This design was run with a modified .lib file in place of the original IHP SG13G2 PDK's. Gate delays, capacitances and power were changed (see the excerpt below), so these are not the results of the original IHP SG13G2. The PDK's .lef, .gds and wire RC files are unchanged.

$ cat src/rtl/sap_pkg.sv
`default_nettype none
// ============================================================================
// Package     : sap_pkg
// Description : Shared types and sizing constants for the SAP program loader
//               and the 16x8 program RAM it fills.
//               Contents:
//                 loader_state_t - loader FSM state encoding
//                 SAP_DATA_W     - RAM word / stream byte width
//                 SAP_ADDR_W     - RAM address width
//                 SAP_DEPTH      - words per program image
// Revision    : 1.0 - initial release
// ============================================================================
package sap_pkg;

  localparam int SAP_DATA_W = 8;
  localparam int SAP_ADDR_W = 4;
  localparam int SAP_DEPTH  = 16;

  typedef enum logic [1:0] {
    IDLE = 2'd0,
    LOAD = 2'd1,
    CSUM = 2'd2,
    DONE = 2'd3
  } loader_state_t;

endpackage : sap_pkg
`default_nettype wire

$ cat src/rtl/sap_program_loader_if.sv
`default_nettype none
// ============================================================================
// Interface   : sap_program_loader_if
// Description : Byte-stream handshake into the loader plus the RAM write port
//               driven by the loader.
//               Signals:
//                 in_valid  - stream byte present
//                 in_data   - stream byte
//                 in_ready  - loader accepts in_data this cycle
//                 mem_we    - RAM write enable
//                 mem_addr  - RAM write address
//                 mem_wdata - RAM write data
//               Modports:
//                 slave  - loader side (consumes stream, drives RAM port)
//                 master - stream source / RAM side
// Revision    : 1.0 - initial release
// ============================================================================
interface sap_program_loader_if
  import sap_pkg::*;
#(
  parameter int DATA_W = SAP_DATA_W,
  parameter int ADDR_W = SAP_ADDR_W
);

  logic              in_valid;
  logic [DATA_W-1:0] in_data;
  logic              in_ready;
  logic              mem_we;
  logic [ADDR_W-1:0] mem_addr;
  logic [DATA_W-1:0] mem_wdata;

  modport slave (
    input  in_valid,
    input  in_data,
    output in_ready,
    output mem_we,
    output mem_addr,
    output mem_wdata
  );

  modport master (
    output in_valid,
    output in_data,
    input  in_ready,
    input  mem_we,
    input  mem_addr,
    input  mem_wdata
  );

endinterface : sap_program_loader_if
`default_nettype wire

$ cat src/rtl/sap_program_loader.sv
`default_nettype none
// ============================================================================
// Module      : sap_program_loader
// Description : Loads a DEPTH-word program image from a valid/ready byte
//               stream into the SAP program RAM (addresses 0..DEPTH-1),
//               then checks one trailing checksum byte (mod 2**DATA_W sum of
//               the image). Holds the CPU in reset for the whole load.
//               Ports:
//                 clock    - system clock, rising edge
//                 reset    - asynchronous active-low reset
//                 start    - single-cycle load request (ignored while busy)
//                 abort    - cancels a load in progress
//                 bus      - stream in / RAM write port (slave modport)
//                 cpu_hold - registered, ORed into the CPU reset
//                 busy     - registered, high in LOAD/CSUM/DONE
//                 done     - one-cycle pulse at end of a completed load
//                 csum_ok  - checksum result of the last completed load
// Revision    : 1.0 - initial release
// ============================================================================
module sap_program_loader
  import sap_pkg::*;
#(
  parameter int DATA_W = SAP_DATA_W,
  parameter int ADDR_W = SAP_ADDR_W,
  parameter int DEPTH  = SAP_DEPTH
) (
  input  wire logic             clock,
  input  wire logic             reset,
  input  wire logic             start,
  input  wire logic             abort,
  sap_program_loader_if.slave   bus,
  output logic                  cpu_hold,
  output logic                  busy,
  output logic                  done,
  output logic                  csum_ok
);

  if (DEPTH != (2 ** ADDR_W)) begin : g_depth_check
    $error("sap_program_loader: DEPTH must equal 2**ADDR_W");
  end

  localparam logic [ADDR_W-1:0] LAST_ADDR = ADDR_W'(DEPTH - 1);

  loader_state_t     state;
  loader_state_t     state_next;
  logic [ADDR_W-1:0] addr;
  logic [DATA_W-1:0] sum;
  logic              ready;
  logic              we;
  logic              start_ok;

  // start is only honoured from IDLE, and abort overrides it there.
  assign start_ok = (state == IDLE) && start && !abort;

  // --------------------------------------------------------------------------
  // Next-state and combinational outputs
  // --------------------------------------------------------------------------
  always_comb begin
    state_next = state;
    ready      = 1'b0;
    we         = 1'b0;
    done       = 1'b0;
    case (state)
      IDLE: begin
        if (start_ok) state_next = LOAD;
      end
      LOAD: begin
        ready = 1'b1;
        // A byte accepted in the abort cycle is still written.
        we    = bus.in_valid;
        if (abort) begin
          state_next = IDLE;
        end else if (bus.in_valid && (addr == LAST_ADDR)) begin
          state_next = CSUM;
        end
      end
      CSUM: begin
        ready = 1'b1;
        if (abort) begin
          state_next = IDLE;
        end else if (bus.in_valid) begin
          state_next = DONE;
        end
      end
      DONE: begin
        done       = 1'b1;
        state_next = IDLE;
      end
      default: state_next = IDLE;
    endcase
  end

  assign bus.in_ready  = ready;
  assign bus.mem_we    = we;
  assign bus.mem_addr  = addr;
  assign bus.mem_wdata = bus.in_data;

  // --------------------------------------------------------------------------
  // State register
  // --------------------------------------------------------------------------
  always_ff @(posedge clock or negedge reset) begin
    if (!reset) begin
      state <= IDLE;
    end else begin
      state <= state_next;
    end
  end

  // --------------------------------------------------------------------------
  // Address counter and checksum accumulator; addr wraps to 0 after the
  // last word, which lines it up for the next image.
  // --------------------------------------------------------------------------
  always_ff @(posedge clock or negedge reset) begin
    if (!reset) begin
      addr <= '0;
      sum  <= '0;
    end else if (start_ok) begin
      addr <= '0;
      sum  <= '0;
    end else if ((state == LOAD) && bus.in_valid) begin
      addr <= addr + 1'b1;
      sum  <= sum + bus.in_data;
    end
  end

  // --------------------------------------------------------------------------
  // Status flags. cpu_hold is only released by a completed load, so an
  // aborted load leaves the CPU held while busy drops.
  // --------------------------------------------------------------------------
  always_ff @(posedge clock or negedge reset) begin
    if (!reset) begin
      busy     <= 1'b0;
      cpu_hold <= 1'b0;
      csum_ok  <= 1'b0;
    end else begin
      busy <= (state_next != IDLE);

      if (start_ok) begin
        cpu_hold <= 1'b1;
      end else if (state == DONE) begin
        cpu_hold <= 1'b0;
      end

      if (start_ok) begin
        csum_ok <= 1'b0;
      end else if (((state == LOAD) || (state == CSUM)) && abort) begin
        csum_ok <= 1'b0;
      end else if ((state == CSUM) && bus.in_valid) begin
        csum_ok <= (bus.in_data == sum);
      end
    end
  end

endmodule : sap_program_loader
`default_nettype wire
$ cat src/flat_wrapper.sv
// flat-port wrapper written by rule: the top's interface ports become plain ports
module sap_program_loader_flat import sap_pkg::*;
#(
  parameter int DATA_W = SAP_DATA_W,
  parameter int ADDR_W = SAP_ADDR_W,
  parameter int DEPTH  = SAP_DEPTH
)
  (clock, reset, start, abort, cpu_hold, busy, done, csum_ok, bus_in_valid, bus_in_data, bus_in_ready, bus_mem_we, bus_mem_addr, bus_mem_wdata);
  sap_program_loader_if #(.DATA_W(DATA_W), .ADDR_W(ADDR_W)) bus_i ();
  input  wire logic clock;
  input  wire logic reset;
  input  wire logic start;
  input  wire logic abort;
  output logic cpu_hold;
  output logic busy;
  output logic done;
  output logic csum_ok;
  input wire logic [$bits(bus_i.in_valid)-1:0] bus_in_valid;
  input wire logic [$bits(bus_i.in_data)-1:0] bus_in_data;
  output wire logic [$bits(bus_i.in_ready)-1:0] bus_in_ready;
  output wire logic [$bits(bus_i.mem_we)-1:0] bus_mem_we;
  output wire logic [$bits(bus_i.mem_addr)-1:0] bus_mem_addr;
  output wire logic [$bits(bus_i.mem_wdata)-1:0] bus_mem_wdata;
  assign bus_i.in_valid = bus_in_valid;
  assign bus_i.in_data = bus_in_data;
  assign bus_in_ready = bus_i.in_ready;
  assign bus_mem_we = bus_i.mem_we;
  assign bus_mem_addr = bus_i.mem_addr;
  assign bus_mem_wdata = bus_i.mem_wdata;
  sap_program_loader #(.DATA_W(DATA_W), .ADDR_W(ADDR_W), .DEPTH(DEPTH)) u_core (.clock(clock), .reset(reset), .start(start), .abort(abort), .bus(bus_i), .cpu_hold(cpu_hold), .busy(busy), .done(done), .csum_ok(csum_ok));
endmodule
$ cat config.mk
export PLATFORM = ihp-sg13g2
export DESIGN_NAME = sap_program_loader_flat
export DESIGN_NICKNAME = d
export VERILOG_FILES = /design/src/rtl/sap_pkg.sv /design/src/rtl/sap_program_loader_if.sv /design/src/rtl/sap_program_loader.sv /design/src/flat_wrapper.sv
export SDC_FILE = /design/constraint.sdc
export NUM_CORES = 1
export LEC_CHECK = 0
export BUFFER_PORTS_ARGS = -buffer_cell sg13g2_buf_4
export CAP_MARGIN = 20
export CELL_PAD_IN_SITES_DETAIL_PLACEMENT = 1
export CELL_PAD_IN_SITES_GLOBAL_PLACEMENT = 1
export CORE_MARGIN = 25
export CORE_UTILIZATION = 42
export DETAILED_ROUTE_END_ITERATION = 10
export GPL_TIMING_DRIVEN = 0
export LIB_FILES = /design/modified/sg13g2_stdcell_typ_1p20V_25C.lib
export PLACE_DENSITY_LB_ADDON = 0.15
export REMOVE_ABC_BUFFERS = 1
export SETUP_SLACK_MARGIN = 0.1
export SYNTH_ARGS = -nofsm -noshare
export SYNTH_HDL_FRONTEND = slang
export SYNTH_SLANG_ARGS = --single-unit
$ cat constraint.sdc
create_clock -name clock -period 1.5 [get_ports clock]
set_clock_uncertainty 0.15 [all_clocks]
set_input_delay 0.225 -clock clock [delete_from_list [all_inputs] [get_ports clock]]
set_output_delay 0.225 -clock clock [all_outputs]
set_load 0.03 [all_outputs]
$ cat ihp-sg13g2_excerpts/config.mk
# From ihp-sg13g2/config.mk (excerpt)
# The design's config.mk overrides what is set with ?=.
export DONT_USE_CELLS += \
sg13g2_lgcp_1 \
sg13g2_sighold \
sg13g2_slgcp_1 \
sg13g2_dfrbp_2
export MIN_ROUTING_LAYER    ?= Metal2
export MAX_ROUTING_LAYER    ?= Metal5
$ cat ihp-sg13g2_excerpts/tech.lef
# From ihp-sg13g2/lef/sg13g2_tech.lef (excerpt)
LAYER Metal1
  TYPE ROUTING ;
  DIRECTION HORIZONTAL ;
  PITCH 0.42 ;
  WIDTH 0.16 ;
END Metal1
LAYER Metal2
  TYPE ROUTING ;
  DIRECTION VERTICAL ;
  PITCH 0.48 ;
  WIDTH 0.20 ;
END Metal2
LAYER Metal3
  TYPE ROUTING ;
  DIRECTION HORIZONTAL ;
  PITCH 0.42 ;
  WIDTH 0.20 ;
END Metal3
LAYER Metal4
  TYPE ROUTING ;
  DIRECTION VERTICAL ;
  PITCH 0.48 ;
  WIDTH 0.20 ;
END Metal4
LAYER Metal5
  TYPE ROUTING ;
  DIRECTION HORIZONTAL ;
  PITCH 0.42 ;
  WIDTH 0.20 ;
END Metal5
# From ihp-sg13g2/lef/sg13g2_stdcell.lef (excerpt)
SITE CoreSite
  CLASS CORE ;
  SIZE 0.48 BY 3.78 ;
END CoreSite
$ cat ihp-sg13g2_excerpts/setRC.tcl
# From ihp-sg13g2/setRC.tcl (excerpt)
# kohm/um and pF/um, for estimates until the routed wires are extracted.
set_layer_rc -layer Metal2 -resistance 2.53519E-03 -capacitance 1.69121E-04
set_layer_rc -layer Metal3 -resistance 1.54329E-03 -capacitance 1.82832E-04
set_layer_rc -layer Metal4 -resistance 6.31424E-04 -capacitance 1.66454E-04
set_layer_rc -layer Metal5 -resistance 6.84051E-04 -capacitance 8.57431E-05
set_wire_rc -signal -resistance 2.07259E-03 -capacitance 1.73072E-04
set_wire_rc -clock -resistance 2.48603E-03 -capacitance 1.44812E-04
$ cat ihp-sg13g2_excerpts/modified/cells.lib
/* modified .lib: these are not the original PDK's values */
/* An excerpt, not the whole library; the values are the modified ones that the flow read. It holds,
   for a selection of cell families, the type with the most instances after synthesis (run 1). Some
   cells of the worst setup path after synthesis (run 1) are included. Delay tables are given for
   some arcs of that path, cut to the rows and columns near its slews and loads. Where several
   tables fit an arc's edges, the slowest sets its delay; tables that set no delay on this path are
   left out. Further tables are examples, with their first few index points only. Other cells,
   attributes and tables are omitted. */
/* /design/modified/sg13g2_stdcell_typ_1p20V_25C.lib (modified) */
library (sg13g2_stdcell_typ_1p20V_25C) {
  delay_model : table_lookup;
  capacitive_load_unit (1,pf);
  leakage_power_unit : "1pW";
  time_unit : "1ns";
  voltage_unit : "1V";
  nom_voltage : 1.2;
  power_lut_template (POWER_7x7ds1) {
    variable_1 : input_transition_time;
    variable_2 : total_output_net_capacitance;
  }
  lu_table_template (TIMING_DELAY_7x7ds1) {
    variable_1 : input_net_transition;
    variable_2 : total_output_net_capacitance;
  }
  power_lut_template (passive_POWER_7x1ds1) {
    variable_1 : input_transition_time;
  }
  cell (sg13g2_a21o_1) {
    area : 12.7008;
    pin (X) {
      direction : "output";
      function : "((A1*A2)+B1)";
      timing () {
        related_pin : "A2";
        timing_sense : positive_unate;
        timing_type : combinational;
        when : "!B1";
        cell_rise (TIMING_DELAY_7x7ds1) {
          index_1 ("0.0186, 0.0966, 0.174, 0.3294");
          index_2 ("0.001, 0.0234, 0.039");
          values ( \
            "0.0719873, 0.131986, 0.169306", \
            "0.100224, 0.160584, 0.1979", \
            "0.120845, 0.182135, 0.219514", \
            "0.151955, 0.214919, 0.252293" \
          );
        }
      }
    }
    pin (A1) {
      direction : "input";
      capacitance : 0.00187513;
    }
    pin (A2) {
      direction : "input";
      capacitance : 0.00193706;
    }
    pin (B1) {
      direction : "input";
      capacitance : 0.00181582;
    }
  }
  cell (sg13g2_a21oi_1) {
    area : 9.072;
    cell_leakage_power : 87.0025;
    pin (Y) {
      direction : "output";
      function : "!((A1*A2)+B1)";
    }
    pin (A1) {
      direction : "input";
      capacitance : 0.0020796;
    }
    pin (A2) {
      direction : "input";
      capacitance : 0.00210415;
    }
    pin (B1) {
      direction : "input";
      capacitance : 0.00198602;
    }
  }
  cell (sg13g2_a221oi_1) {
    area : 14.5152;
    pin (Y) {
      direction : "output";
      function : "!((A1*A2)+(B1*B2)+C1)";
      timing () {
        related_pin : "B1";
        timing_sense : negative_unate;
        timing_type : combinational;
        when : "(A1 * !A2 * B2 * !C1)";
        cell_rise (TIMING_DELAY_7x7ds1) {
          index_1 ("0.0186, 0.0966");
          index_2 ("0.001, 0.0234");
          values ( \
            "0.0811203, 0.251797", \
            "0.103789, 0.277058" \
          );
        }
      }
    }
    pin (A1) {
      direction : "input";
      capacitance : 0.00204692;
    }
    pin (A2) {
      direction : "input";
      capacitance : 0.0020717;
    }
    pin (B1) {
      direction : "input";
      capacitance : 0.00201793;
    }
    pin (B2) {
      direction : "input";
      capacitance : 0.00208421;
    }
    pin (C1) {
      direction : "input";
      capacitance : 0.00197057;
    }
  }
  cell (sg13g2_a22oi_1) {
    area : 10.8486;
    pin (Y) {
      direction : "output";
      function : "!((A1*A2)+(B1*B2))";
      timing () {
        related_pin : "A1";
        timing_sense : negative_unate;
        timing_type : combinational;
        when : "(A2 * B1)";
        cell_fall (TIMING_DELAY_7x7ds1) {
          index_1 ("0.0186, 0.0966");
          index_2 ("0.001, 0.0234");
          values ( \
            "0.0378155, 0.118719", \
            "0.0646733, 0.154453" \
          );
        }
      }
    }
    pin (A1) {
      direction : "input";
      capacitance : 0.00214149;
    }
    pin (A2) {
      direction : "input";
      capacitance : 0.00213603;
    }
    pin (B1) {
      direction : "input";
      capacitance : 0.00209613;
    }
    pin (B2) {
      direction : "input";
      capacitance : 0.00208062;
    }
  }
  cell (sg13g2_and2_1) {
    area : 9.072;
    cell_leakage_power : 79.8138;
    pin (X) {
      direction : "output";
      function : "(A*B)";
      timing () {
        related_pin : "A";
        timing_sense : positive_unate;
        timing_type : combinational;
        cell_rise (TIMING_DELAY_7x7ds1) {
          index_1 ("0.0186, 0.0966, 0.174");
          index_2 ("0.001, 0.0234, 0.039");
          values ( \
            "0.0603307, 0.122925, 0.162694", \
            "0.0896234, 0.153103, 0.192804", \
            "0.108846, 0.173077, 0.212984" \
          );
        }
      }
    }
    pin (A) {
      direction : "input";
      capacitance : 0.0020849;
    }
    pin (B) {
      direction : "input";
      capacitance : 0.00207962;
    }
  }
  cell (sg13g2_buf_1) {
    area : 7.2576;
    cell_leakage_power : 60.6744;
    pin (X) {
      direction : "output";
      function : "A";
      timing () {
        related_pin : "A";
        timing_sense : positive_unate;
        timing_type : combinational;
        cell_rise (TIMING_DELAY_7x7ds1) {
          index_1 ("0.0186, 0.0966, 0.174");
          index_2 ("0.001, 0.0234");
          values ( \
            "0.0367787, 0.0853331", \
            "0.061401, 0.110429", \
            "0.0768031, 0.126376" \
          );
        }
      }
    }
    pin (A) {
      direction : "input";
      capacitance : 0.00183335;
    }
  }
  cell (sg13g2_dfrbpq_1) {
    area : 48.9888;
    cell_leakage_power : 270.573;
    pin (Q) {
      direction : "output";
      function : "IQ";
      timing () {
        related_pin : "CLK";
        timing_sense : non_unate;
        timing_type : rising_edge;
        cell_rise (TIMING_DELAY_7x7ds1) {
          index_1 ("0.0186, 0.0966, 0.174");
          index_2 ("0.001, 0.0234");
          values ( \
            "0.104729, 0.148443", \
            "0.129902, 0.174", \
            "0.1471, 0.191118" \
          );
        }
      }
    }
    pin (CLK) {
      direction : "input";
      capacitance : 0.00240962;
      internal_power () {
        rise_power (passive_POWER_7x1ds1) {
          index_1 ("0.0186, 0.0966");
          values ( \
            "0.0144713, 0.0139653" \
          );
        }
      }
    }
    pin (D) {
      direction : "input";
      capacitance : 0.00123507;
    }
    pin (RESET_B) {
      direction : "input";
      capacitance : 0.00442539;
    }
    ff (IQ,IQN) {
      clear : "RESET_B'";
      clocked_on : "CLK";
      next_state : "D";
    }
  }
  cell (sg13g2_inv_1) {
    area : 5.4432;
    cell_leakage_power : 27.7214;
    pin (Y) {
      direction : "output";
      function : "!(A)";
      timing () {
        related_pin : "A";
        timing_sense : negative_unate;
        timing_type : combinational;
        cell_rise (TIMING_DELAY_7x7ds1) {
          index_1 ("0.0186, 0.0966");
          index_2 ("0.001, 0.0234, 0.039");
          values ( \
            "0.0234438, 0.0967825, 0.146076", \
            "0.0454101, 0.145212, 0.19647" \
          );
        }
      }
    }
    pin (A) {
      direction : "input";
      capacitance : 0.00249468;
    }
  }
  cell (sg13g2_nand2_1) {
    area : 7.2576;
    cell_leakage_power : 50.3723;
    pin (Y) {
      direction : "output";
      function : "!(A*B)";
      timing () {
        related_pin : "A";
        timing_sense : negative_unate;
        timing_type : combinational;
        cell_rise (TIMING_DELAY_7x7ds1) {
          index_1 ("0.0186, 0.0966");
          index_2 ("0.001, 0.0234");
          values ( \
            "0.0159026, 0.0608022", \
            "0.0305939, 0.0906591" \
          );
        }
      }
      internal_power () {
        related_pin : "B";
        rise_power (POWER_7x7ds1) {
          index_1 ("0.0186, 0.0966");
          index_2 ("0.001, 0.0234, 0.039");
          values ( \
            "0.00264705, 0.00284726, 0.00281376", \
            "0.00244003, 0.00266253, 0.00266958" \
          );
        }
      }
    }
    pin (A) {
      direction : "input";
      capacitance : 0.00239532;
    }
    pin (B) {
      direction : "input";
      capacitance : 0.00247184;
    }
  }
  cell (sg13g2_nor2_1) {
    area : 7.2576;
    cell_leakage_power : 59.7049;
    pin (Y) {
      direction : "output";
      function : "!(A+B)";
      timing () {
        related_pin : "A";
        timing_sense : negative_unate;
        timing_type : combinational;
        cell_rise (TIMING_DELAY_7x7ds1) {
          index_1 ("0.0186, 0.0966, 0.174");
          index_2 ("0.001, 0.0234, 0.039");
          values ( \
            "0.0327194, 0.134875, 0.204903", \
            "0.0511763, 0.159151, 0.229414", \
            "0.061205, 0.180333, 0.251492" \
          );
        }
      }
    }
    pin (A) {
      direction : "input";
      capacitance : 0.0026758;
    }
    pin (B) {
      direction : "input";
      capacitance : 0.00256877;
    }
  }
  cell (sg13g2_o21ai_1) {
    area : 9.072;
    cell_leakage_power : 111.443;
    pin (Y) {
      direction : "output";
      function : "!((A1+A2)*B1)";
      timing () {
        related_pin : "A1";
        timing_sense : negative_unate;
        timing_type : combinational;
        cell_rise (TIMING_DELAY_7x7ds1) {
          index_1 ("0.0186, 0.0966");
          index_2 ("0.001, 0.0234");
          values ( \
            "0.046789, 0.156539", \
            "0.0667438, 0.179222" \
          );
        }
      }
    }
    pin (A1) {
      direction : "input";
      capacitance : 0.0030344;
    }
    pin (A2) {
      direction : "input";
      capacitance : 0.00300654;
    }
    pin (B1) {
      direction : "input";
      capacitance : 0.00288867;
    }
  }
  cell (sg13g2_or3_1) {
    area : 12.7008;
    cell_leakage_power : 84.1269;
    pin (X) {
      direction : "output";
      function : "(A+B+C)";
      timing () {
        related_pin : "A";
        timing_sense : positive_unate;
        timing_type : combinational;
        cell_fall (TIMING_DELAY_7x7ds1) {
          index_1 ("0.0186, 0.0966, 0.174");
          index_2 ("0.001, 0.0234");
          values ( \
            "0.126317, 0.197514", \
            "0.151974, 0.223318", \
            "0.169886, 0.242354" \
          );
        }
      }
    }
    pin (A) {
      direction : "input";
      capacitance : 0.00274988;
    }
    pin (B) {
      direction : "input";
      capacitance : 0.00267929;
    }
    pin (C) {
      direction : "input";
      capacitance : 0.00254726;
    }
  }
  cell (sg13g2_xnor2_1) {
    area : 14.5152;
    cell_leakage_power : 95.4358;
    pin (Y) {
      direction : "output";
      function : "!(A^B)";
      timing () {
        related_pin : "B";
        timing_sense : positive_unate;
        timing_type : combinational;
        when : "A";
        cell_rise (TIMING_DELAY_7x7ds1) {
          index_1 ("0.0186, 0.0966, 0.174");
          index_2 ("0.001, 0.0234, 0.039");
          values ( \
            "0.0830477, 0.164573, 0.216799", \
            "0.122404, 0.205768, 0.258479", \
            "0.148448, 0.232903, 0.285867" \
          );
        }
      }
      internal_power () {
        related_pin : "B";
        rise_power (POWER_7x7ds1) {
          index_1 ("0.0186, 0.0966");
          index_2 ("0.001, 0.0234, 0.039");
          values ( \
            "0.0108183, 0.0107734, 0.0105279", \
            "0.0103598, 0.0105742, 0.0105221" \
          );
        }
      }
    }
    pin (A) {
      direction : "input";
      capacitance : 0.00404769;
    }
    pin (B) {
      direction : "input";
      capacitance : 0.00366358;
    }
  }
}
# results with the modified .lib
### After elaboration in Yosys (flattened, before gate mapping)

Index checks and enable logic that the tools add are counted.

| cells by class | value |
|---|---|
| add/subtract/negate cells | 2 |
| equal/unequal tests | 5 |
| mux-type cells | 18 |
| reduce and logical (&&, ||, !) cells | 14 |

Operator list:

| kind | number |
|---|---|
| 8-bit 2-to-1 mux | 2 |
| 2-bit 2-to-1 mux | 5 |
| 8-bit adder | 1 |
| 8-bit equality test | 1 |
| 1-bit 2-to-1 mux | 8 |
| 4-bit 2-to-1 mux | 2 |
| 2-bit one-hot mux with 4 select lines | 1 |
| 1-bit logical AND | 6 |
| 2-bit nonzero test | 3 |
| 4-bit by 1-bit adder with 4-bit output (second input constant) | 1 |
| 2-bit equality test (second input constant) | 2 |
| 4-bit equality test (second input constant) | 1 |
| 3-bit nonzero test | 1 |
| 2-bit by 1-bit equality test with 1-bit output (second input constant) | 1 |
| 2-bit zero test | 1 |
| 2-bit OR reduction | 1 |
| 1-bit zero test | 1 |
| 1-bit logical OR | 1 |

| storage, ports and cells | value |
|---|---|
| flip-flop bits (word level) | 17 |
| input port bits | 13 |
| output and inout bits | 18 |
| logic and storage cells | 45 |

### Depth between registers and ports, before layout

Gate-level depths: netlist (run 1).

| depth | value |
|---|---|
| word-level depth | 6 |
| depth in mapped cells | 9 |

### Worst setup path after synthesis (run 1)

OpenSTA, ideal clock, no wires.

| timing path | value |
|---|---|
| path kind | in2reg |
| start | input bus_in_data[1] |
| end | register u_core.sum[6] |
| library setup time | 0.077 ns |
| arrival time | 0.886 ns |
| path slack | 0.387 ns |
| cell stages on the path | 6 |
| cells stage by stage | a22oi_1 > or3_1 > a221oi_1 > xnor2_1 > a21o_1 > a21o_1 |

| on the way | value |
|---|---|
| word-level cells in the longest chain between the ends | 3 |

Ends and longest elaborated chain:

| element | line | RTL |
|---|---|---|
| start: declaration | flat_wrapper.sv:19 | `input wire logic [$bits(bus_i.in_data)-1:0] bus_in_data;` |
| 8-bit adder | sap_program_loader.sv:122 | `sum <= sum + bus.in_data;` |
| 8-bit 2-to-1 mux | sap_program_loader.sv:120 | `end else if ((state == LOAD) && bus.in_valid) begin` |
| 8-bit 2-to-1 mux | sap_program_loader.sv:117 | `end else if (start_ok) begin` |
| end signal: assignment | sap_program_loader.sv:122 |  |
| end: declaration | sap_program_loader.sv:47 | `logic [DATA_W-1:0] sum;` |

Every way passes these cells. The select of a mux whose other input is x is not followed.
A chain may end at the register's enable or synchronous reset.

### Final worst setup path (run 1)

| timing path | value |
|---|---|
| start | register u_core.state[0] |
| end | register u_core.sum[6] |

| on the way | value |
|---|---|
| word-level cells in the longest chain between the ends | 4 |
| elaborated cells between the ends (all ways) | 7 |
| classes of those cells | eq/ne (1); mux (1); reduce/logical (5) |

Ends and longest elaborated chain:

| element | line | RTL |
|---|---|---|
| start: declaration | sap_program_loader.sv:44 | `loader_state_t state;` |
| start signal: assignment | sap_program_loader.sv:105 | `state <= state_next;` |
| 2-bit zero test | sap_program_loader.sv:53 | `assign start_ok = (state == IDLE) && start && !abort;` |
| 1-bit logical AND (2 in series) | sap_program_loader.sv:53 |  |
| 8-bit 2-to-1 mux or 2-bit nonzero test (tied branches) | -- |  |

Several ways; a longest one is shown, not always the timed one.

### Cells and area after synthesis (run 1), for the excerpt's cell types

Instances and area:

| cell type | number | total area (um^2) |
|---|---|---|
| dfrbpq_1 | 17 | 832.8 |
| nand2_1 | 17 | 123.4 |
| o21ai_1 | 12 | 108.9 |
| a21oi_1 | 11 | 99.8 |
| nor2_1 | 11 | 79.8 |
| buf_1 | 9 | 65.3 |
| xnor2_1 | 8 | 116.1 |
| a21o_1 | 7 | 88.9 |
| a221oi_1 | 5 | 72.6 |
| inv_1 | 5 | 27.2 |
| a22oi_1 | 4 | 43.4 |
| and2_1 | 4 | 36.3 |
| or3_1 | 3 | 38.1 |
| other types (13) | 40 | 428.2 |
| total | 153 | 2,160.8 |

### Cell delays on the worst setup path before layout (run 1)

OpenSTA, ideal clock, no wires.

| start of the path | value |
|---|---|
| path kind | in2reg |
| input arrival | 0.2250 ns |

Arcs:

| cell type | timing arc | transitions | input transition (ns) | fanout | load capacitance (pF) | cell delay (ns) |
|---|---|---|---|---|---|---|
| a22oi_1 | A1->Y | rise->fall | 0.0000 | 3 | 0.0081 | 0.0565 |
| or3_1 | A->X | fall->fall | 0.0634 | 3 | 0.0065 | 0.1586 |
| a221oi_1 | B1->Y | fall->rise | 0.0425 | 2 | 0.0057 | 0.1241 |
| xnor2_1 | B->Y | rise->rise | 0.1192 | 2 | 0.0046 | 0.1434 |
| a21o_1 | A2->X | rise->rise | 0.1019 | 1 | 0.0020 | 0.1042 |
| a21o_1 | A2->X | rise->rise | 0.0219 | 1 | 0.0012 | 0.0738 |

| end of the path | value |
|---|---|
| arrival time | 0.8856 ns |
| data required time | 1.2727 ns |
| path slack | 0.3872 ns |

# results with the modified .lib
==> impl_results.md, run 1 <==
- FF-to-FF path depth: 9
- Main combinational cell family by area after synthesis: simple AND/OR/NAND/NOR gates
- Antenna-violating nets left: 0
- Final Instance Area: 0.00266 mm^2
- Dpl ws: 0.190 ns
- Mux contribution to synthesized area: 0%
- Post-synth cell types: 26
- Metal4 usage: 0%
- Post-synth top cells: dfrbpq_1, nand2_1, o21ai_1
- MaxCap Viol Count: 0
- XOR/XNOR Fraction of Synth Area: 10.7%
- Final setup TNS: 0 ns
- FF+latch count, synth: 17
- Width of the die: 122 um
- Syn Inst Count: 153
- Post-layout net count: 199
- PwrDens: 560 mW/mm^2
- Tmin final: 1.24 ns
- Synthesized area per cell: 14.1 um^2
- Die ar.: 0.0148 mm^2
- Worst EP required: 1.40 ns
- Reg clk slew, reported paths: 0.03 ns
- Pin count of the biggest net entering global routing: 9
- Status: finished clean
- Simple-Gate Fraction of Synth Area: 26.0%
- Worst Hold Depth: 2
- Lkg Pwr: 75.8 nW
- Fmax: 0.809 GHz
- Synth area leaders: dfrbpq_1, nand2_1, xnor2_1
- Gr usage total: 4.99%
- Initial DRC Count: 47
- Root buf cell: buf_4
- Starting Density: 44.7%
- Grt Metal3 use: 7.91%
- Relative slew margins: 88.8%
- GRT Max-Usage Layer: Metal2
- Final period utilization: 82.4%
- First-pass GRT wire length: 8060 um
- Compound-Gate Fraction of Synth Area: 19.1%
- Worst setup margin: 0.264 ns
- GPL Wtd Cong: 0.467
- Avg Vias per Cell: 6.14
- HPWL after DPL: 4030 um
- Routed wl Metal3: 2180 um
- Dpl cell area: 0.00256 mm^2
- CTS sink count: 17
- N_diodes: 0
- CTS tree: done
- Yosys top cell by area: dfrbpq_1
- Max-fanout violation count: 0
- Worst-path fanout max: 8
- Setup bufs post-CTS: 0
- WS Path Type: reg -> reg
- Setup violators final: 0
- Initial antenna violation count: 0
- Final max-slew violation count: 0
- Total CTS buffers: 5
- Metal2 WL: 2890 um
- CP Launch Type: flip-flop
- Ys flop type: dfrbpq_1
- Metal2 Usage GRT: 12.6%
- Clock tree buffer depth: 2
- Wire length on Metal4: 37 um
- Grt ovf: 0
- Synthesized area: 0.00216 mm^2
- Share of cells above drive strength 1: 20.3%
- Core ar.: 0.00483 mm^2
- Area share of the largest cell type after synthesis: 38.5%
- RSZ-0062 raised after global routing: no
- Tapcell Cnt: 0
- Overall power: 1.49 mW
- Worst-margin pin slew: 0.280 ns
- Area growth, synth to finish: 22.9%
- Drt pass-1 iters: 4
- Crit path DAT: 1.13 ns
- Syn. warnings: 1
- Final-report hold violation count: 0
- DRC: 0
- Worst-Skew Late Latency: 0.13 ns
- Register area share after synthesis: 38.5%
- Vias: 1148
- Routed wire per std cell: 27.3 um
- Die Height: 122 um
- VDD IR-drop max: 0.00490 V
- FP Rows: 18
- CP endpoint kind: flip-flop
- Number of I/O port buffers: 30
- Post-Route WL: 5110 um
- H-tree depth: 2
- Io pins: 31
- Worst min path class: reg -> reg
- Number of global-route vias before repair: 1253
[worst paths after layout]
check                           startpoint         endpoint  slack (ns)
min in group asynchronous            reset    u_core.sum[7]        0.07
max                        u_core.state[0]    u_core.sum[6]        0.26
max reg2reg                u_core.state[0]    u_core.sum[6]        0.26
max in group asynchronous            reset    u_core.sum[2]        0.74
min                        u_core.cpu_hold  u_core.cpu_hold        0.04
min reg2reg                u_core.cpu_hold  u_core.cpu_hold        0.04
[sequential cells by signal, summed over array words and instances, names as in the netlist]
signal,cells
u_core.bus.mem_addr,4
u_core.csum_ok,1
u_core.state,2
u_core.cpu_hold,1
u_core.busy,1
u_core.sum,8
[metrics by stage]
| step | utilization, % | hold slack (ns) | cells |
|---|---|---|---|
| floorplan | - | 0.0393 | 141 |
| global placement | 51.8 | 0.0351 | 171 |
| detailed placement | 53.0 | 0.0391 | 179 |
| CTS | 54.8 | 0.0441 | 187 |
| global route | 55.0 | 0.0455 | 187 |
| finish | 55.0 | 0.0403 | 187 |
[what timing repair did]
action	4_1_cts	5_1_grt
resized for setup	0	2
setup endpoints to repair	0	5
hold buffers	0	0
[per-layer routing]
| layer | up-vias | share of wire [%] |
|---|---|---|
| Metal5 | - | 0 |
| Metal3 | 8 | 43 |
| Metal1 | 607 | - |
| Metal4 | 0 | 0.72 |
| Metal2 | 533 | 57 |
[worst max-delay path, cell delays in order (launching register included)]
cell      delay, ns
dfrbpq_1       0.17
nor2b_2        0.12
nand2_1        0.06
buf_1          0.11
inv_1          0.08
buf_2          0.09
nor2_2         0.03
buf_1          0.12
a21o_1         0.11
a21o_1         0.10
[kinds of logic (layout without fill, tap and decap cells)]
logic type                count (synthesis)  count (layout)
and+or+nand+nor                          64              64
AOI/OAI and AO/OA                        39              39
DFF                                      17              17
buffers and inverters                    17              51
xor gates and xnor gates                 16              16
[cells in the final DEF (no fill, tap or decap), types with 8 or more instances in the layout]
| master | netlist | final |
|---|---|---|
| a21oi_1 | 11 | 11 |
| buf_4 | 0 | 35 |
| dfrbpq_1 | 17 | 17 |
| inv_1 | 5 | 8 |
| nand2_1 | 17 | 17 |
| nor2_1 | 11 | 11 |
| nor3_1 | 9 | 9 |
| o21ai_1 | 12 | 12 |
| xnor2_1 | 8 | 8 |
| xor2_1 | 8 | 8 |
[report_power, final]
group / switching [mW] / total [mW] / internal, mW
Combinational: 0.131 / 0.293 / 0.162
Sequential: 0.0367 / 0.918 / 0.881
Clock: 0.112 / 0.278 / 0.166
Total: 0.279 / 1.49 / 1.21
[layout make-up]
class	count	area [um^2]
Fill cell	344	2180
Multi-Input combinational cell	119	1210
Sequential cell	17	833
Timing Repair Buffer	38	495
Clock buffer	5	72.6
Inverter	5	27.2
Clock inverter	3	16.3
Note: power is estimated with default switching activity, not from simulation.
==> run 2: changes to the inputs <==
--- a/config.mk
+++ b/config.mk
@@ -10,7 +10,7 @@
 export CELL_PAD_IN_SITES_DETAIL_PLACEMENT = 1
 export CELL_PAD_IN_SITES_GLOBAL_PLACEMENT = 1
 export CORE_MARGIN = 25
-export CORE_UTILIZATION = 42
+export CORE_UTILIZATION = 38
 export DETAILED_ROUTE_END_ITERATION = 10
 export GPL_TIMING_DRIVEN = 0
 export LIB_FILES = /design/modified/sg13g2_stdcell_typ_1p20V_25C.lib
==> constraint.sdc (replaced) <==
create_clock -name clock -period 1 [get_ports clock]
set_clock_uncertainty 0.15 [all_clocks]
set_input_delay 0.15 -clock clock [delete_from_list [all_inputs] [get_ports clock]]
set_output_delay 0.15 -clock clock [all_outputs]
set_load 0.03 [all_outputs]
# results with the modified .lib
==> run 2 against run 1 <==
  * The run now ends with negative setup slack unresolved
  * Critical path depth decreased by 3
  * Combinational power rose by 110%
  * Worst setup slack worse by 0.41 ns
  * First-iteration DRC count increased to 2.6 times the previous value
  * Global-route usage is 0.12 points higher
  * Routed wire length increased by 36%
  * Flip-flop and latch count unchanged
  * Design area up 23%
  * Sequential share of layout area down 5.5 points
  * Critical path type unchanged
  * Maximum frequency is 7.5% higher
==> impl_results.md, run 2 (synthesis gave the netlist of run 1 again) <==
- Status: finished, violations left
- Failing checks: negative setup slack
- Avg Vias per Cell: 6.20
- Most frequent cells in the layout: buf_1, buf_4, nand2_1
- Initial DRC Count: 122
- Post-Route WL: 6950 um
- VDD IR-drop max: 0.00892 V
- Area growth, synth to finish: 51.4%
- Max-fanout violation count: 0
- Number of I/O port buffers: 30
- Largest Register: u_core.sum
- MaxCap Viol Count: 0
- Crit path DAT: 1.05 ns
- DRC: 0
- Width of the die: 125 um
- Initial antenna violation count: 0
- Final period utilization: 115%
- PwrDens: 741 mW/mm^2
- Wire length on Metal4: 358 um
- Placed cell count: 180
- Tmin final: 1.15 ns
- Worst-Skew Late Latency: 0.13 ns
- FP Rows: 19
- RSZ-0062 raised after global routing: yes
- Worst-margin pin slew: 0.165 ns
- Pin count of the biggest net entering global routing: 9
- Core ar.: 0.00538 mm^2
- Die ar.: 0.0157 mm^2
- WS Path Type: reg -> reg
- Fmax: 0.870 GHz
- Routed wire per std cell: 29.6 um
- N_diodes: 0
- Clock tree buffer depth: 2
- Relative slew margins: 93.4%
- Starting Density: 40.2%
- Io pins: 31
- Final std cells w/o fill: 235
- Commonest non-fill, non-tap cell in the layout: buf_1
- Drt pass-1 iters: 4
- Metal2 WL: 3870 um
- Worst EP required: 0.90 ns
- First-pass GRT wire length: 8900 um
- Final Instance Area: 0.00327 mm^2
- CP Launch Type: flip-flop
- Post-layout net count: 247
- H-tree depth: 2
- Lkg Pwr: 74.9 nW
- Number of global-route vias before repair: 1322
- Worst min path class: in -> reg
- Antenna-violating nets left: 0
- Final-report hold violation count: 0
- Grt ovf: 0
- CTS tree: done
- Multi-input gate area: 0.00125 mm^2
- HPWL after DPL: 4090 um
- CP endpoint kind: flip-flop
- Gr usage total: 5.12%
- Max reg flops: 8
- Root buf cell: buf_4
- Die Height: 125 um
- CTS sink count: 17
- Setup violators final: 5
- Tapcell Cnt: 0
- Share of cells above drive strength 1: 31.1%
- Sequential Area: 847 um^2
- Total CTS buffers: 5
- GPL Wtd Cong: 0.514
- Worst-path fanout max: 4
- Final Core Density: 60.8%
- Reg clk slew, reported paths: 0.03 ns
- Fill cells: 379
- Routed wl Metal3: 2720 um
- Dpl cell area: 0.00257 mm^2
- Vias: 1458
- Worst setup margin: -0.149 ns
- Final max-slew violation count: 0
run 2: changes by cell type in the layout (fill, tap and decap cells not counted), moves of 2 or more:
cell,change
nand2_1,-3
buf_2,+12
dfrbpq_2,+8
nand2_2,+3
buf_1,+29
buf_16,+2
buf_8,+7
dfrbpq_1,-8
buf_4,-3
run 2: report_power, final:
part	internal, mW	switching [mW]	total [mW]
registers	1.33	0.0567	1.39
logic	0.357	0.255	0.612
clock network	0.249	0.172	0.421
run 2: layout make-up:
type	count	area share [%]
clock buffer	5	2.22
clock inverter	3	0.499
inverter	5	1.22
multi-input combinational	119	38.3
sequential	17	25.9
timing repair buffer	86	31.9
run 2: worst paths after layout:
check | cells past startpoint | slack (ns) | to | startpoint
worst max-delay path | 6 | -0.15 | u_core.sum[6] | u_core.sum[1]
worst min-delay path | 3 | 0.003 | u_core.sum[0] | bus_in_data[0]
worst max register to register | 6 | -0.15 | u_core.sum[6] | u_core.sum[1]
worst min register to register | 2 | 0.04 | u_core.cpu_hold | u_core.cpu_hold
max in group asynchronous | 3 | 0.34 | u_core.busy | reset
min in group asynchronous | 2 | 0.15 | u_core.sum[1] | reset
run 2: stage by stage:
| stage | hold slack, ns | setup TNS [ns] | power, mW | worst slack, ns |
|---|---|---|---|---|
| after CTS | 0.00122 | -0.128 | 2.32 | -0.0751 |
| after global placement | 0.0354 | -4.23 | 1.79 | -0.424 |
| after detailed placement | 0.0417 | -1.74 | 1.82 | -0.232 |
| after global routing | -0.0000954 | -0.857 | 2.51 | -0.204 |
| after floorplan | 0.0378 | -1.28 | 1.62 | -0.174 |
| final | 0.00302 | -0.477 | 2.42 | -0.149 |
run 2: per-layer routing:
metal	GRT usage (%)	part of all wire (%)	vias to the layer above
Metal5	0	0	-
Metal4	0.177	5.2	0
Metal3	7.67	39	62
Metal2	13.3	56	692
Metal1	-	-	704
run 2: timing repair:
action                     in CTS  in global routing
pin swaps                      11                 15
gates resized for setup        33                 18
setup buffers                  20                 26
hold endpoints to repair        3                  0
hold buffers                    1                  0
setup endpoints to repair      13                 15
run 2: critical path, stage by stage (launching register included):
cell and delay (ns):
dfrbpq_2 0.13, a22oi_1 0.07, or3_1 0.17, a221oi_1 0.15
xnor2_1 0.18, a21o_1 0.14, a21o_1 0.09
==> run 3: changes to the inputs <==
--- a/config.mk
+++ b/config.mk
@@ -10,7 +10,8 @@
 export CELL_PAD_IN_SITES_DETAIL_PLACEMENT = 1
 export CELL_PAD_IN_SITES_GLOBAL_PLACEMENT = 1
 export CORE_MARGIN = 25
-export CORE_UTILIZATION = 38
+export CORE_UTILIZATION = 39
+export CTS_BUF_LIST = sg13g2_buf_4
 export DETAILED_ROUTE_END_ITERATION = 10
 export GPL_TIMING_DRIVEN = 0
 export LIB_FILES = /design/modified/sg13g2_stdcell_typ_1p20V_25C.lib
==> constraint.sdc (replaced) <==
create_clock -name clock -period 1 [get_ports clock]
set_clock_uncertainty 0.15 [all_clocks]
set_input_delay 0.2 -clock clock [delete_from_list [all_inputs] [get_ports clock]]
set_output_delay 0.2 -clock clock [all_outputs]
set_load 0.03 [all_outputs]
# results with the modified .lib
==> run 3 against run 2 <==
  * The flow still finishes with violations (negative setup slack)
  * Critical path depth up 3
  * Design area down 4.8%
  * Power down 1.3%
  * Register-to-register slack better by 0.04 ns
  * Worst setup slack better by 0.040 ns
==> impl_results.md, run 3 (synthesis gave the netlist of run 1 again) <==
- Status: finished, violations left
- Failing checks: negative setup slack
- WS Path Type: in -> reg
- Worst min path class: in -> reg
- PwrDens: 768 mW/mm^2
- Worst-margin pin slew: 0.248 ns
- Largest Register: u_core.sum
- Final period utilization: 111%
- Initial antenna violation count: 0
- DRC: 0
- CP Launch Type: input port
- Grt ovf: 0
- Max reg flops: 8
- Dpl ws: -0.275 ns
- R2r endpoint: u_core.sum[6]
- Post-Route WL: 5860 um
- HPWL after DPL: 3960 um
- Fill cells: 359
- Routed wl Metal3: 2530 um
- Fmax: 0.901 GHz
- Start point of the critical path: bus_in_data[1]
- FF-to-FF path depth: 8
- Root buf cell: buf_4
- Lkg Pwr: 80.6 nW
- Overall power: 2.39 mW
- H-tree depth: 2
- Area growth, synth to finish: 44.2%
- VDD IR-drop max: 0.00858 V
- Setup violators final: 4
- Tapcell Cnt: 0
- GPL Wtd Cong: 0.517
- Final max-slew violation count: 0
- Starting Density: 40.7%
- FP Rows: 19
- Routed wire per std cell: 27.1 um
- Most frequent cells in the layout: buf_4, buf_1, nand2_1
- Final Core Density: 58.7%
- CTS Hold Buffers Added: 0
- First-pass GRT wire length: 8680 um
- Reg2Reg Setup Slack: -0.11 ns
- Final setup TNS: -0.148 ns
- Number of I/O port buffers: 30
- Vias: 1271
- Die ar.: 0.0155 mm^2
- Fin Hold WS: 0.0218 ns
- Gr usage total: 5.03%
- Worst setup margin: -0.109 ns
- Worst-path fanout max: 5
- Tmin final: 1.11 ns
- Width of the die: 124 um
- Avg Vias per Cell: 5.88
- Clock tree buffer depth: 2
- Share of cells above drive strength 1: 30.6%
- Crit path DAT: 1.01 ns
- Commonest non-fill, non-tap cell in the layout: buf_4
- Worst EP required: 0.90 ns
- Io pins: 31
- MaxCap Viol Count: 0
- CP endpoint kind: flip-flop
- Final-report hold violation count: 0
- Total CTS buffers: 5
- CTS tree: done
- Relative slew margins: 90.1%
- RSZ-0062 raised after global routing: yes
- Number of global-route vias before repair: 1300
- Uppermost layer routed: Metal4
- Wire length on Metal4: 78 um
- Antenna-violating nets left: 0
- Reg clk slew, reported paths: 0.03 ns
- RR Startpoint: u_core.sum[1]
- Initial DRC Count: 81
- CTS sink count: 17
- Pin count of the biggest net entering global routing: 9
- Post-layout net count: 228
- Metal2 WL: 3250 um
- Die Height: 124 um
- Core ar.: 0.00531 mm^2
- Setup crit end: u_core.sum[6]
- Drt pass-1 iters: 4
- N_diodes: 0
- Worst-Skew Late Latency: 0.13 ns
- Max-fanout violation count: 0
==> run 3: cell count changes in the layout (fill, tap and decap cells not counted), moves of 2 or more <==
cell / delta
buf_1: -12
nor3_2: +2
nor3_1: -2
buf_2: -7
==> run 3: power breakdown <==
group | switching [mW] | internal, mW
combinational | 0.234 | 0.357
sequential | 0.0503 | 1.33
clock | 0.168 | 0.249
==> run 3: layout make-up <==
type,count,area [um^2],share of cell area [%]
multi-input combinational,119,1250,40.1
timing repair buffer,67,891,28.6
sequential,17,847,27.2
clock buffer,5,72.6,2.33
inverter,5,39.9,1.28
clock inverter,3,16.3,0.524
==> run 3: per-layer routing <==
metal / up-vias / GRT usage (%)
Metal1: 671 / -
Metal2: 589 / 12.6
Metal3: 11 / 8.07
Metal4: 0 / 0
Metal5: - / 0
==> run 3: per-stage QoR <==
stage,cells,instance area [um^2]
final,216,3120
after global routing,216,3120
after CTS,202,2990
after detailed placement,180,2570
after global placement,171,2500
after floorplan,141,2070
==> run 3: worst min-delay path by stage <==
| stage | depth (start not counted) | end | slack, ns | from |
|---|---|---|---|---|
| 2_1_floorplan | 1 | u_core.sum[0] | 0.04 | u_core.sum[0] |
| 3_3_place_gp | 2 | u_core.cpu_hold | 0.03 | u_core.cpu_hold |
| 3_5_place_dp | 2 | u_core.cpu_hold | 0.04 | u_core.cpu_hold |
| 4_1_cts | 2 | u_core.state[0] | 0.02 | abort |
| 5_1_grt | 2 | u_core.state[1] | 0.02 | abort |
| 6_report | 2 | u_core.state[1] | 0.02 | abort |
==> run 3: timing repair <==
action / 4_1_cts / 5_1_grt
endpoints found under the hold margin: 0 / 0
setup endpoints to repair: 15 / 13
gates resized for setup: 38 / 8
pin swaps: 20 / 9
setup buffers: 14 / 14
==> run 3: critical path: stages <==
cell and delay (ns):
buf_4 0.06, a22oi_1 0.07, or3_1 0.17, a221oi_1 0.12
buf_2 0.09, xnor2_1 0.11, buf_2 0.08, nor3_2 0.02
a21o_1 0.08
